--- src/rtl/multiplier_factor_search.sv ---
// Sequential factor search: walks every pair (a,b) with a,b >= 2, multiplies them
// with a shift-add datapath and reports the first (or counts every) pair with a*b == target.
module multiplier_factor_search #(
    parameter int unsigned AW        = 4,
    parameter int unsigned BW        = 3,
    parameter bit          COUNT_ALL = 1'b0,
    localparam int unsigned NW       = AW + BW
) (
    input  logic          clk,
    input  logic          rst_n,
    input  logic          start,
    input  logic          abort,
    input  logic [NW-1:0] target,
    output logic          busy,
    output logic          done,
    output logic          found,
    output logic [AW-1:0] a_out,
    output logic [BW-1:0] b_out,
    output logic [NW-1:0] match_count
);

    localparam int unsigned KW = (BW > 1) ? $clog2(BW) : 1;

    typedef enum logic [1:0] {
        IDLE  = 2'd0,
        MUL   = 2'd1,
        CHECK = 2'd2,
        DONE  = 2'd3
    } state_t;

    state_t        state_q, state_d;
    logic [NW-1:0] target_q, target_d;
    logic [AW-1:0] a_q, a_d;
    logic [BW-1:0] b_q, b_d;
    logic [NW-1:0] acc_q, acc_d;
    logic [KW-1:0] k_q, k_d;
    logic          done_q, done_d;
    logic          found_q, found_d;
    logic [AW-1:0] a_out_q, a_out_d;
    logic [BW-1:0] b_out_q, b_out_d;
    logic [NW-1:0] count_q, count_d;

    logic          hit;
    logic          last_pair;
    logic [NW-1:0] a_ext;

    assign a_ext     = {{BW{1'b0}}, a_q};
    assign hit       = (acc_q == target_q);
    assign last_pair = (a_q == '1) && (b_q == '1);

    always_ff @(posedge clk or negedge rst_n) begin
        if (!rst_n) begin
            state_q  <= IDLE;
            target_q <= '0;
            a_q      <= '0;
            b_q      <= '0;
            acc_q    <= '0;
            k_q      <= '0;
            done_q   <= 1'b0;
            found_q  <= 1'b0;
            a_out_q  <= '0;
            b_out_q  <= '0;
            count_q  <= '0;
        end else begin
            state_q  <= state_d;
            target_q <= target_d;
            a_q      <= a_d;
            b_q      <= b_d;
            acc_q    <= acc_d;
            k_q      <= k_d;
            done_q   <= done_d;
            found_q  <= found_d;
            a_out_q  <= a_out_d;
            b_out_q  <= b_out_d;
            count_q  <= count_d;
        end
    end

    always_comb begin
        state_d  = state_q;
        target_d = target_q;
        a_d      = a_q;
        b_d      = b_q;
        acc_d    = acc_q;
        k_d      = k_q;
        done_d   = done_q;
        found_d  = found_q;
        a_out_d  = a_out_q;
        b_out_d  = b_out_q;
        count_d  = count_q;

        unique case (state_q)
            IDLE: begin
                if (start) begin
                    target_d = target;
                    done_d   = 1'b0;
                    found_d  = 1'b0;
                    a_out_d  = '0;
                    b_out_d  = '0;
                    count_d  = '0;
                    a_d      = AW'(2);
                    b_d      = BW'(2);
                    acc_d    = '0;
                    k_d      = '0;
                    // No pair with both factors >= 2 can produce 0..3.
                    if (target < NW'(4)) begin
                        state_d = DONE;
                        done_d  = 1'b1;
                    end else begin
                        state_d = MUL;
                    end
                end
            end

            MUL: begin
                if (abort) begin
                    state_d = IDLE;
                    found_d = 1'b0;
                    a_out_d = '0;
                    b_out_d = '0;
                    count_d = '0;
                end else begin
                    if (b_q[k_q]) begin
                        acc_d = acc_q + (a_ext << k_q);
                    end
                    if (k_q == KW'(BW - 1)) begin
                        k_d     = '0;
                        state_d = CHECK;
                    end else begin
                        k_d = k_q + KW'(1);
                    end
                end
            end

            CHECK: begin
                if (abort) begin
                    state_d = IDLE;
                    found_d = 1'b0;
                    a_out_d = '0;
                    b_out_d = '0;
                    count_d = '0;
                end else begin
                    if (hit) begin
                        count_d = count_q + NW'(1);
                        if (!found_q) begin
                            found_d = 1'b1;
                            a_out_d = a_q;
                            b_out_d = b_q;
                        end
                    end
                    if ((!COUNT_ALL && hit) || last_pair) begin
                        state_d = DONE;
                        done_d  = 1'b1;
                    end else begin
                        // b is the inner loop; it wraps back to 2 when a advances.
                        if (b_q == '1) begin
                            b_d = BW'(2);
                            a_d = a_q + AW'(1);
                        end else begin
                            b_d = b_q + BW'(1);
                        end
                        acc_d   = '0;
                        state_d = MUL;
                    end
                end
            end

            DONE: begin
                state_d = IDLE;
            end

            default: begin
                state_d = IDLE;
            end
        endcase
    end

    assign busy        = (state_q == MUL) || (state_q == CHECK);
    assign done        = done_q;
    assign found       = found_q;
    assign a_out       = a_out_q;
    assign b_out       = b_out_q;
    assign match_count = count_q;

endmodule

--- config.mk ---
export PLATFORM = asap7
export DESIGN_NAME = multiplier_factor_search
export DESIGN_NICKNAME = d
export VERILOG_FILES = /design/src/rtl/multiplier_factor_search.sv
export SDC_FILE = /design/constraint.sdc
export NUM_CORES = 1
export LEC_CHECK = 0
export BUFFER_PORTS_ARGS = -buffer_cell BUFx4_ASAP7_75t_R
export CORE_UTILIZATION = 50
export CORNER = BC
export DETAILED_ROUTE_END_ITERATION = 6
export GPL_TIMING_DRIVEN = 0
export PLACE_DENSITY = 0.71
export SLEW_MARGIN = 40
export SYNTH_ARGS = -nofsm -noshare
export SYNTH_HDL_FRONTEND = slang
export SYNTH_SLANG_ARGS = --single-unit
--- constraint.sdc ---
# times in ps, capacitances in fF
create_clock -name clk -period 725 [get_ports clk]
set_clock_uncertainty 15 [all_clocks]
set_input_delay 72.5 -clock clk [delete_from_list [all_inputs] [get_ports clk]]
set_output_delay 72.5 -clock clk [all_outputs]
set_load 2 [all_outputs]
======== Yosys cells after proc, flatten, opt, wreduce, memory -nomap -nowiden ========
Index checks and enable logic that the tools add are counted.
word-level totals
  memories kept ........................... 0
  memory bits (writable) .................. 0
  input bits .............................. 11
  latch bits .............................. 0
  register bits ........................... 41
  output and inout port bits .............. 17
  bits in read-only memories .............. 0
cells by class
  magnitude comparators ................... 2
  reduce and logical (&&, ||, !) cells .... 16
  bitwise gates (word level) .............. 0
  shift operators ......................... 1
  muxes and demuxes ....................... 55
  $mul .................................... 0
  add/subtract/negate cells ............... 5
  divide/modulo/power cells ............... 0
  eq/ne operators ......................... 18
operators with widths
  cell                                                                   number
  7-bit 2-to-1 mux                                                       8
  7-bit case mux with 3 select lines                                     2
  4-bit 2-to-1 mux                                                       9
  3-bit 2-to-1 mux                                                       9
  2-bit 2-to-1 mux                                                       9
  2-bit != test (second input constant)                                  8
  4-bit case mux with 3 select lines                                     1
  4-bit AND reduction                                                    3
  5-bit AND reduction                                                    2
  1-bit 2-to-1 mux                                                       9
  3-bit != test (second input constant)                                  3
  3-bit case mux with 3 select lines                                     1
  2-bit case mux with 4 select lines                                     1
  4-bit case mux with 2 select lines                                     1
  7-bit by 1-bit adder with 7-bit output (second input constant)         1
  7-bit adder                                                            1
  7-bit == test                                                          1
  7-bit by 3-bit < comparator with 1-bit output (second input constant)  1
  4-bit by 2-bit << shifter with 7-bit output                            1
  2-bit == test (second input constant)                                  3
  3-bit case mux with 2 select lines                                     1
  6-bit AND reduction                                                    1
  4-bit by 1-bit adder with 4-bit output (second input constant)         1
  4-bit == test (second input constant)                                  1
  other kinds (16)                                                       19

======== Logic depth before layout (Yosys ltp) ========
Gate-level depths: netlist (run 1).
  depth in word-level cells ............... 6
  depth in mapped cells ................... 12
  mapped depth without buffers ............ 10

======== Worst setup path after synthesis (run 1) ========
Ideal clock, no wire load.
  path type ............................... reg2reg
  start ................................... register k_q[0]
  end ..................................... register acc_q[6]
  stages on the path, launching flop included .. 13
  arrival time ............................ 278.7 ps
  clock period less this slack ............ 299.4 ps
  buffers on the path ..................... 2
  setup slack ............................. 425.6 ps
  setup time .............................. 5.7 ps
  path through ............................ DFFASRHQNx1 > BUFx6f > BUFx2 > NAND2x1 > OA211x2 > FAx1 > INVx1 > AO221x1 > OA21x2 > AO21x1 > OA211x2 > OA21x2 > OR3x1
between the ends
  longest elaborated chain between the ends .. 5
  elaborated cells on any way between the ends .. 9
  those cells by class .................... add/sub: 1; eq/ne: 1; shift: 1; mux: 5; reduce/logical: 1
ends and longest elaborated chain
  element                                      line  source
  start, declared                              36    logic [KW-1:0] k_q, k_d;
  start signal, assigned                       70    k_q <= k_d;
  4-bit by 2-bit << shifter with 7-bit output  124   acc_d = acc_q + (a_ext << k_q);
  7-bit adder                                  124
  7-bit 2-to-1 mux                             123   if (b_q[k_q]) begin
  7-bit 2-to-1 mux                             116   if (abort) begin
  7-bit case mux with 3 select lines           92    unique case (state_q)
  end signal, assigned                         57    acc_q <= '0;
  end signal, assigned                         69    acc_q <= acc_d;
  end, declared                                35    logic [NW-1:0] acc_q, acc_d;
Parallel ways exist; a longest one is shown, timed or not. The select of a mux whose other input is x is not followed.
A chain may end at the register's enable or synchronous reset.

======== Worst setup path after layout (run 1) ========
Ends and elaborated chain as after synthesis.

==> impl_metrics.py, run 1 <==
metrics = {
    "route": {
        "routed_wl_um": 739,
        "dr.first_iter.drc_count": 71,
        "post-route-drc-count": 0,
        "post_drt_via_cell_ratio": 6.62,
        "routedWlPerCell_um": 1.64,
        "via_count": 2977,
        "drtAntennaViolNets": 0,
        "dr.pass1.iters": 4,
    },
    "worst_setup_path": {
        "ff2ff_path_depth": 12,
        "regToRegSetupSlack_ps": 409,
        "cp-end-kind": "flop",
        "r2r_end": "acc_q[6]",
        "endpoint": "acc_q[6]",
        "r2r-start": "k_q[0]",
        "required_ps": 751,
        "critical_path.startpoint_type": "flop",
        "startpoint": "k_q[0]",
        "critPathKind": "reg -> reg",
        "crit_arrival_ps": 342,
        "crit_fanout": 10,
    },
    "synthesis": {
        "yosysMostFrequentCell": "DFFASRHQNx1",
        "synth_cell_type_count": 43,
        "ys_seq_elements": 41,
        "synth_area_um2": 41.3,
        "synth_largest_area_cell": "DFFASRHQNx1",
        "ys_async_sr_fraction": 1.00,
        "synth_warnings": 1,
        "synth_top_area_frac": 0.377,
        "synth_area_leaders": "DFFASRHQNx1 (38%), AO21x1 (5.9%), NOR2x1 (4.9%)",
        "ys.flop_type": "DFFASRHQNx1",
        "synthTopCellsByCount": "DFFASRHQNx1 (41), INVx1 (40), AO21x1 (28)",
        "syn_area_per_cell_um2": 0.133,
        "synthCells": 310,
        "seq_area_frac_synth": 0.377,
    },
    "timing": {
        "relSlewSlack": 0.755,
        "drv_slew": 0,
        "tns_ps": 0,
        "max_freq_ghz": 3.17,
        "final-setup-viol-count": 0,
        "hold_viol_final": 0,
        "tightest_slew_ps": 78.5,
        "whs_ps": 24.1,
        "finalCriticalPeriod_ps": 316,
        "rsz0062_at_grt": "false",
        "period_share": 0.435,
    },
    "placed_design": {
        "place_area_um2": 47.6,
        "dp_hpwl_um": 557,
        "place_congestion": 0.547,
        "portBuffers": 26,
    },
    "power": {
        "finalPower_uw": 484,
        "p_leak_uw": 0.0258,
        "ir_drop_mv": 2.04,
        "power.density_mw_per_mm2": 9980,
    },
    "floorplanning": {
        "die_area_um2": 123,
        "chipHeight_um": 11.1,
        "core-area_um2": 80.4,
        "ios": 28,
        "start_util": 0.514,
        "rows": 33,
        "die_w_um": 11.1,
    },
    "clocking": {
        "cts_setup_buffers": 0,
        "cts_tree": "done",
        "cts-root-buf": "BUFx2",
        "cts_resized": 0,
        "cts_buffer_depth": 2,
        "h-tree-depth": 2,
        "clkSinkCount": 41,
        "holdBufCountCts": 0,
        "clkLatencyLatePin_ps": 42,
        "cts_buffers": 5,
        "clk_pin_slew_ps": 32,
    },
    "finish": {
        "final_cell_area_um2": 48.5,
        "antenna_cells": 0,
        "fin_util": 0.604,
        "syn_to_final_growth_pct": 17.6,
        "layout.nets": 395,
        "drive_gt1_frac": 0.286,
    },
    "grt": {
        "grt_pass1_wl_mm": 1.22,
        "grt_max_degree": 42,
        "grt_usage": 0.0754,
        "grt_remaining_overflow": 0,
        "grt_pass1_vias": 2734,
    },
    "hold_path": {
        "min_path_type": "reg -> reg",
        "hold_depth": 1,
    },
    "outcome": {
        "status": "complete, no violations",
    },
    "job": {
        "drv_cap": 0,
    },
}
## layout by cell type, fill, tap and decap left out, types with 4 or more instances in the layout
cell / instances
OA211x2: 7
AND3x1: 10
AO221x1: 4
AO32x1: 6
BUFx4: 26
OAI22x1: 7
AOI21x1: 4
OR4x1: 4
BUFx3: 8
OR2x2: 4
INVx1: 40
BUFx2: 11
NOR2x1: 23
AO21x1: 28
AND2x2: 11
NAND2x1: 22
OA21x2: 13
OAI21x1: 9
OR3x1: 17
BUFx6f: 4
TIEHIx1: 41
XNOR2x2: 9
DFFASRHQNx1: 41
AND4x1: 4
## through the flow
stage                     worst slack [ps]  cells
after floorplan                        426    350
after global placement                 415    442
after detailed placement               412    442
after CTS                              411    450
after global routing                   402    450
final                                  409    450
## metal layers
layer / GRT usage / routed length, um / share of wire / vias up
M5: 0.0198 / 20 / 0.027 / 0
M4: 0.0243 / 66 / 0.089 / 22
M6: 0 / 0 / 0 / 0
M7: 0 / 0 / 0 / -
M1: - / - / - / 1161
M2: 0.173 / 292 / 0.40 / 1645
M3: 0.151 / 360 / 0.49 / 149
## logic make-up after synthesis
kind of cell / count (synthesis) / synth area share
XOR/XNOR: 11 / 0.0435
AO/OA/AOI/OAI: 89 / 0.245
AND/OR/NAND/NOR: 103 / 0.231
flip-flops: 41 / 0.377
buffers and inverters: 63 / 0.0947
other: 1 / 0.00106
adder cells (fa/ha/maj): 2 / 0.00813
## state kept, by name, indices dropped and copies added, names as in the netlist
| register | flops |
|---|---|
| a_q | 4 |
| done | 1 |
| acc_q | 7 |
| k_q | 2 |
| a_out | 4 |
| target_q | 7 |
| match_count | 7 |
| found | 1 |
| b_q | 3 |
| state_q | 2 |
| b_out | 3 |
## worst min-delay path by stage
stage | from | slack [ps] | to
2_1_floorplan | a_out[0] | 23 | a_out[0]
3_3_place_gp | a_out[2] | 24 | a_out[2]
6_report | a_out[3] | 24 | a_out[3]
5_1_grt | rst_n | 24 | match_count[4]
4_1_cts | a_out[3] | 24 | a_out[3]
3_5_place_dp | a_out[1] | 24 | a_out[1]
## where the power goes
part	internal, uW	total (uW)	switching [uW]
Clock	29.0	59.1	30.1
Combinational	145	302	156
Sequential	100	123	23.1
Total	274	484	210
## critical path, cell delays in order (launching register included)
cell and delay [ps]:
DFFASRHQNx1 46, BUFx6f 18, BUFx2 27, NAND2x1 8, OA211x2 30, FAx1 30, INVx1 14, AO221x1 22
OA21x2 13, AO21x1 20, OA211x2 33, OA21x2 18, OR3x1 18
## final cells by class
type,count,area [um2]
Buffer,20,1.95
Fill cell,456,31.8
Clock buffer,7,0.831
Clock inverter,1,0.0875
Inverter,43,1.95
Timing Repair Buffer,26,2.65
Tie cell,41,1.79
Sequential cell,41,15.5
Tap cell,66,1.92
Multi-Input combinational cell,205,21.8
(Power assumes the default switching activity.)
==> inputs of run 2 (changes only) <==
- clock period: 725 -> 330 ps (I/O delays scaled with it)
==> impl_metrics.py, run 2 (same netlist as run 1, synthesis figures left out) <==
metrics = {
    "hold_path": {
        "hold_start": "target[0]",
        "min_to": "target_q[0]",
        "hold_depth": 3,
        "min_path_type": "in -> reg",
    },
    "grt": {
        "grt_pass1_vias": 2772,
        "grt_usage": 0.0769,
        "grt_use_m4": 0.0237,
        "grt-busiest-layer": "M2",
        "grt_pass1_wl_mm": 1.25,
        "grt_max_degree": 39,
        "grt_remaining_overflow": 0,
        "grt_use_m3": 0.152,
        "use_m2": 0.177,
    },
    "route": {
        "dr.pass1.iters": 4,
        "post-route-drc-count": 0,
        "wl_m2_um": 299,
        "m3_length_um": 363,
        "dr.first_iter.drc_count": 69,
        "routed-wl-m4_um": 66,
        "routedWlPerCell_um": 1.63,
        "routed_wl_um": 752,
        "via_count": 3000,
        "drtAntennaViolNets": 0,
        "post_drt_via_cell_ratio": 6.51,
    },
    "finish": {
        "layout.nets": 406,
        "antenna_cells": 0,
        "drive_gt1_frac": 0.306,
        "syn_to_final_growth_pct": 19.5,
        "fin_util": 0.614,
        "register_area_um2": 15.5,
        "multiInputGateArea_um2": 21.8,
        "fill_cells": 449,
        "layout_common_cells": "DFFASRHQNx1 (41), TIEHIx1 (41), INVx1 (40)",
    },
    "timing": {
        "relSlewSlack": 0.753,
        "finalCriticalPeriod_ps": 315,
        "drv_slew": 0,
        "rsz0062_at_grt": "false",
        "tns_ps": 0,
        "max_freq_ghz": 3.17,
        "final-setup-viol-count": 0,
        "hold_viol_final": 0,
        "tightest_slew_ps": 79.2,
        "whs_ps": 3.74,
        "period_share": 0.955,
        "setup_slack_ps": 14.7,
    },
    "placed_design": {
        "dp_slack_ps": 17.3,
        "portBuffers": 26,
        "place_congestion": 0.547,
        "dp_hpwl_um": 557,
    },
    "power": {
        "power.density_mw_per_mm2": 21600,
        "finalPower_uw": 1070,
        "ir_drop_mv": 4.48,
        "p_leak_uw": 0.0263,
    },
    "clocking": {
        "cts_buffer_depth": 2,
        "cts_buffers": 5,
        "cts_tree": "done",
        "cts-root-buf": "BUFx2",
        "clk_pin_slew_ps": 30,
        "cts_setup_buffers": 0,
        "h-tree-depth": 2,
        "clkLatencyLatePin_ps": 41,
        "clkSinkCount": 41,
    },
    "floorplanning": {
        "rows": 33,
        "die_w_um": 11.1,
        "chipHeight_um": 11.1,
        "ios": 28,
        "core-area_um2": 80.4,
        "start_util": 0.514,
        "die_area_um2": 123,
    },
    "worst_setup_path": {
        "critPathKind": "reg -> reg",
        "crit_arrival_ps": 342,
        "critical_path.startpoint_type": "flop",
        "startpoint": "k_q[0]",
        "cp-end-kind": "flop",
        "crit_fanout": 10,
        "ff2ff_path_depth": 12,
        "required_ps": 356,
        "r2r_end": "acc_q[6]",
        "regToRegSetupSlack_ps": 15,
        "r2r-start": "k_q[0]",
    },
    "outcome": {
        "status": "complete, no violations",
    },
    "job": {
        "drv_cap": 0,
    },
}
run 2: worst max-delay path, cell delays in order (launching register included):
cell and delay [ps]:
DFFASRHQNx1 46, BUFx6f 18, BUFx2 27, NAND2x1 8, OA211x2 30, FAx1 30, INVx1 14, AO221x1 22
OA21x2 13, AO21x1 20, OA211x2 33, OA21x2 18, OR3x1 18
run 2: final cells by class:
cell class / instances / share of cell area
sequential: 41 / 0.315
clock inverter: 1 / 0.00177
multi-input combinational: 205 / 0.441
clock buffer: 7 / 0.0169
inverter: 43 / 0.0396
buffer: 20 / 0.0396
tap: 66 / 0.0390
tie: 41 / 0.0364
timing repair buffer: 37 / 0.0701
run 2: per-stage QoR:
| step | area [um2] | cells |
|---|---|---|
| global route | 49.3 | 461 |
| CTS | 49.2 | 460 |
| finish | 49.3 | 461 |
| detailed placement | 47.6 | 442 |
| global placement | 47.6 | 442 |
| floorplan | 43.0 | 350 |
run 2: where the power goes:
group	switching, uW	leakage [uW]	internal, uW	total [uW]
sequential	50.8	0.00436	220	270
clock	66.5	0.000739	63.8	130
combinational	344	0.0212	322	666
run 2: how the worst max path moves through the flow:
stage	to
floorplan	acc_q[6]
global placement	acc_q[6]
detailed placement	acc_q[6]
CTS	acc_q[6]
global route	acc_q[6]
finish	acc_q[6]
run 2: timing repair:
action | CTS | global route
resized for setup | 0 | 0
hold buffers | 10 | 1
endpoints found under the hold margin | 48 | 1
run 2: routing by layer:
metal / vias to the layer above / share of wire
M5: 0 / 0.031
M2: 1643 / 0.40
M6: 0 / 0
M3: 150 / 0.48
M7: - / 0
M1: 1183 / -
M4: 24 / 0.088
==> inputs of run 3 (changes only) <==
- PLACE_DENSITY: 0.71 -> 0.8
==> impl_metrics.py, run 3 (same netlist as run 1, synthesis figures left out) <==
metrics = {
    "outcome": {
        "status": "complete, no violations",
    },
    "route": {
        "routed-wl-m4_um": 75,
        "routedWlPerCell_um": 1.58,
        "m3_length_um": 366,
        "dr.first_iter.drc_count": 74,
        "drtAntennaViolNets": 0,
        "post-route-drc-count": 0,
        "routed_wl_um": 725,
        "via_count": 2970,
        "dr.pass1.iters": 4,
        "post_drt_via_cell_ratio": 6.46,
        "wl_m2_um": 262,
    },
    "clocking": {
        "cts_setup_buffers": 0,
        "cts_tree": "done",
        "clkLatencyLatePin_ps": 41,
        "cts-root-buf": "BUFx2",
        "clk_pin_slew_ps": 29,
        "cts_buffers": 5,
        "clkSinkCount": 41,
        "h-tree-depth": 2,
        "cts_buffer_depth": 2,
        "cts_resized": 0,
    },
    "worst_setup_path": {
        "path_cells": "BUFx6f, BUFx2, NAND2x1, OA211x2, FAx1, INVx1, AO221x1, OA21x2, AO21x1, OA211x2, OA21x2, OR3x1",
        "regToRegSetupSlack_ps": 15,
        "crit_fanout": 10,
        "slowest_stage": "DFFASRHQNx1",
        "critical_path.startpoint_type": "flop",
        "max_stage_delay_ps": 46,
        "crit_family": "compound AO/OA/AOI/OAI gates",
        "crit_buf_inv": 3,
        "required_ps": 354,
        "critPathKind": "reg -> reg",
        "cp-end-kind": "flop",
        "crit_arrival_ps": 340,
    },
    "finish": {
        "fill_cells": 464,
        "layout_common_cells": "DFFASRHQNx1 (41), TIEHIx1 (41), INVx1 (40)",
        "antenna_cells": 0,
        "syn_to_final_growth_pct": 18.6,
        "layout.nets": 405,
        "drive_gt1_frac": 0.305,
    },
    "job": {
        "drv_cap": 0,
    },
    "power": {
        "seqPwrFrac": 0.262,
        "clkPwrFrac": 0.092,
        "p_switching_uw": 459,
        "p_int_uw": 570,
        "p_leak_uw": 0.0259,
        "swShare": 0.446,
        "ir_drop_mv": 4.86,
        "combPwrFrac": 0.646,
        "finalPower_uw": 1030,
        "power.density_mw_per_mm2": 21000,
    },
    "timing": {
        "tns_ps": 0,
        "tightest_slew_ps": 60.4,
        "relSlewSlack": 0.811,
        "rsz0062_at_grt": "false",
        "final-setup-viol-count": 0,
        "max_freq_ghz": 3.17,
        "period_share": 0.955,
        "finalCriticalPeriod_ps": 315,
        "hold_viol_final": 0,
        "drv_slew": 0,
    },
    "floorplanning": {
        "die_w_um": 11.1,
        "die_area_um2": 123,
        "core-area_um2": 80.4,
        "rows": 33,
        "chipHeight_um": 11.1,
        "ios": 28,
        "start_util": 0.514,
    },
    "grt": {
        "grt_usage": 0.0746,
        "grt_pass1_vias": 2741,
        "grt_pass1_wl_mm": 1.20,
        "grt_max_degree": 25,
        "grt_remaining_overflow": 0,
    },
    "hold_path": {
        "min_path_type": "in -> reg",
    },
    "placed_design": {
        "portBuffers": 26,
        "dp_hpwl_um": 556,
        "place_congestion": 0.534,
    },
}
-- run 3: cell count changes in the layout (fill, tap and decap cells not counted) --
cell    previous run  this run
BUFx12             2         0
INVx3              0         1
INVx4              2         1
INVx5              0         1
-- run 3: area by class of cell --
class                   count  area (um2)  area share
multi-input cells         205        21.8       0.445
clock buffers               6       0.437     0.00894
flip-flops and latches     41        15.5       0.318
repair buffers             36        3.38      0.0691
tie cells                  41        1.79      0.0367
inverters                  43        1.95      0.0399
clock inverters             2       0.175     0.00358
plain buffers              20        1.95      0.0399
well taps                  66        1.92      0.0393
-- run 3: final timing paths --
| check | to | cells after the start | startpoint |
|---|---|---|---|
| max | acc_q[6] | 12 | k_q[0] |
| min | state_q[1] | 3 | abort |
| max reg2reg | acc_q[6] | 12 | k_q[0] |
| min reg2reg | a_out[2] | 1 | a_out[2] |
| max in group asynchronous | acc_q[0] | 4 | rst_n |
| min in group asynchronous | a_q[3] | 3 | rst_n |
-- run 3: worst reg2reg max path, stage delays in order, from the launching register on --
cell	delay [ps]
DFFASRHQNx1	46
BUFx6f	18
BUFx2	27
NAND2x1	9
OA211x2	30
FAx1	31
INVx1	14
AO221x1	22
OA21x2	13
AO21x1	20
OA211x2	33
OA21x2	18
OR3x1	18
-- run 3: stage by stage --
stage / utilization / instances / area [um2] / hold slack [ps] / worst slack [ps]
after floorplan: - / 350 / 43.0 / 1.10 / 30.6
after global placement: 0.592 / 442 / 47.6 / 23.9 / 20.3
after detailed placement: 0.592 / 442 / 47.6 / 24.1 / 17.8
after CTS: 0.609 / 460 / 48.9 / 0.943 / 15.0
after global routing: 0.609 / 460 / 48.9 / 0.576 / 4.75
final: 0.609 / 460 / 48.9 / 2.13 / 14.8
-- run 3: timing repair --
action                                  4_1_cts  5_1_grt
endpoints found under the hold margin        48        0
endpoints found under the setup margin        0        0
hold buffers                                 10        0
-- run 3: routing by layer --
layer / up-vias / GRT usage / share of wire
M7: - / 0 / 0
M6: 0 / 0 / 0
M5: 0 / 0.0235 / 0.029
M4: 22 / 0.0187 / 0.10
M3: 173 / 0.152 / 0.50
M2: 1594 / 0.169 / 0.36
M1: 1181 / - / -
-- run 3: power groups by stage --
stage | clock network [uW] | registers (uW) | logic [uW]
3_3_place_gp | 0 | 275 | 655
5_1_grt | 102 | 274 | 692
4_1_cts | 97.6 | 270 | 665
3_5_place_dp | 0 | 275 | 660
6_report | 94.8 | 270 | 665
2_1_floorplan | 0 | 270 | 580
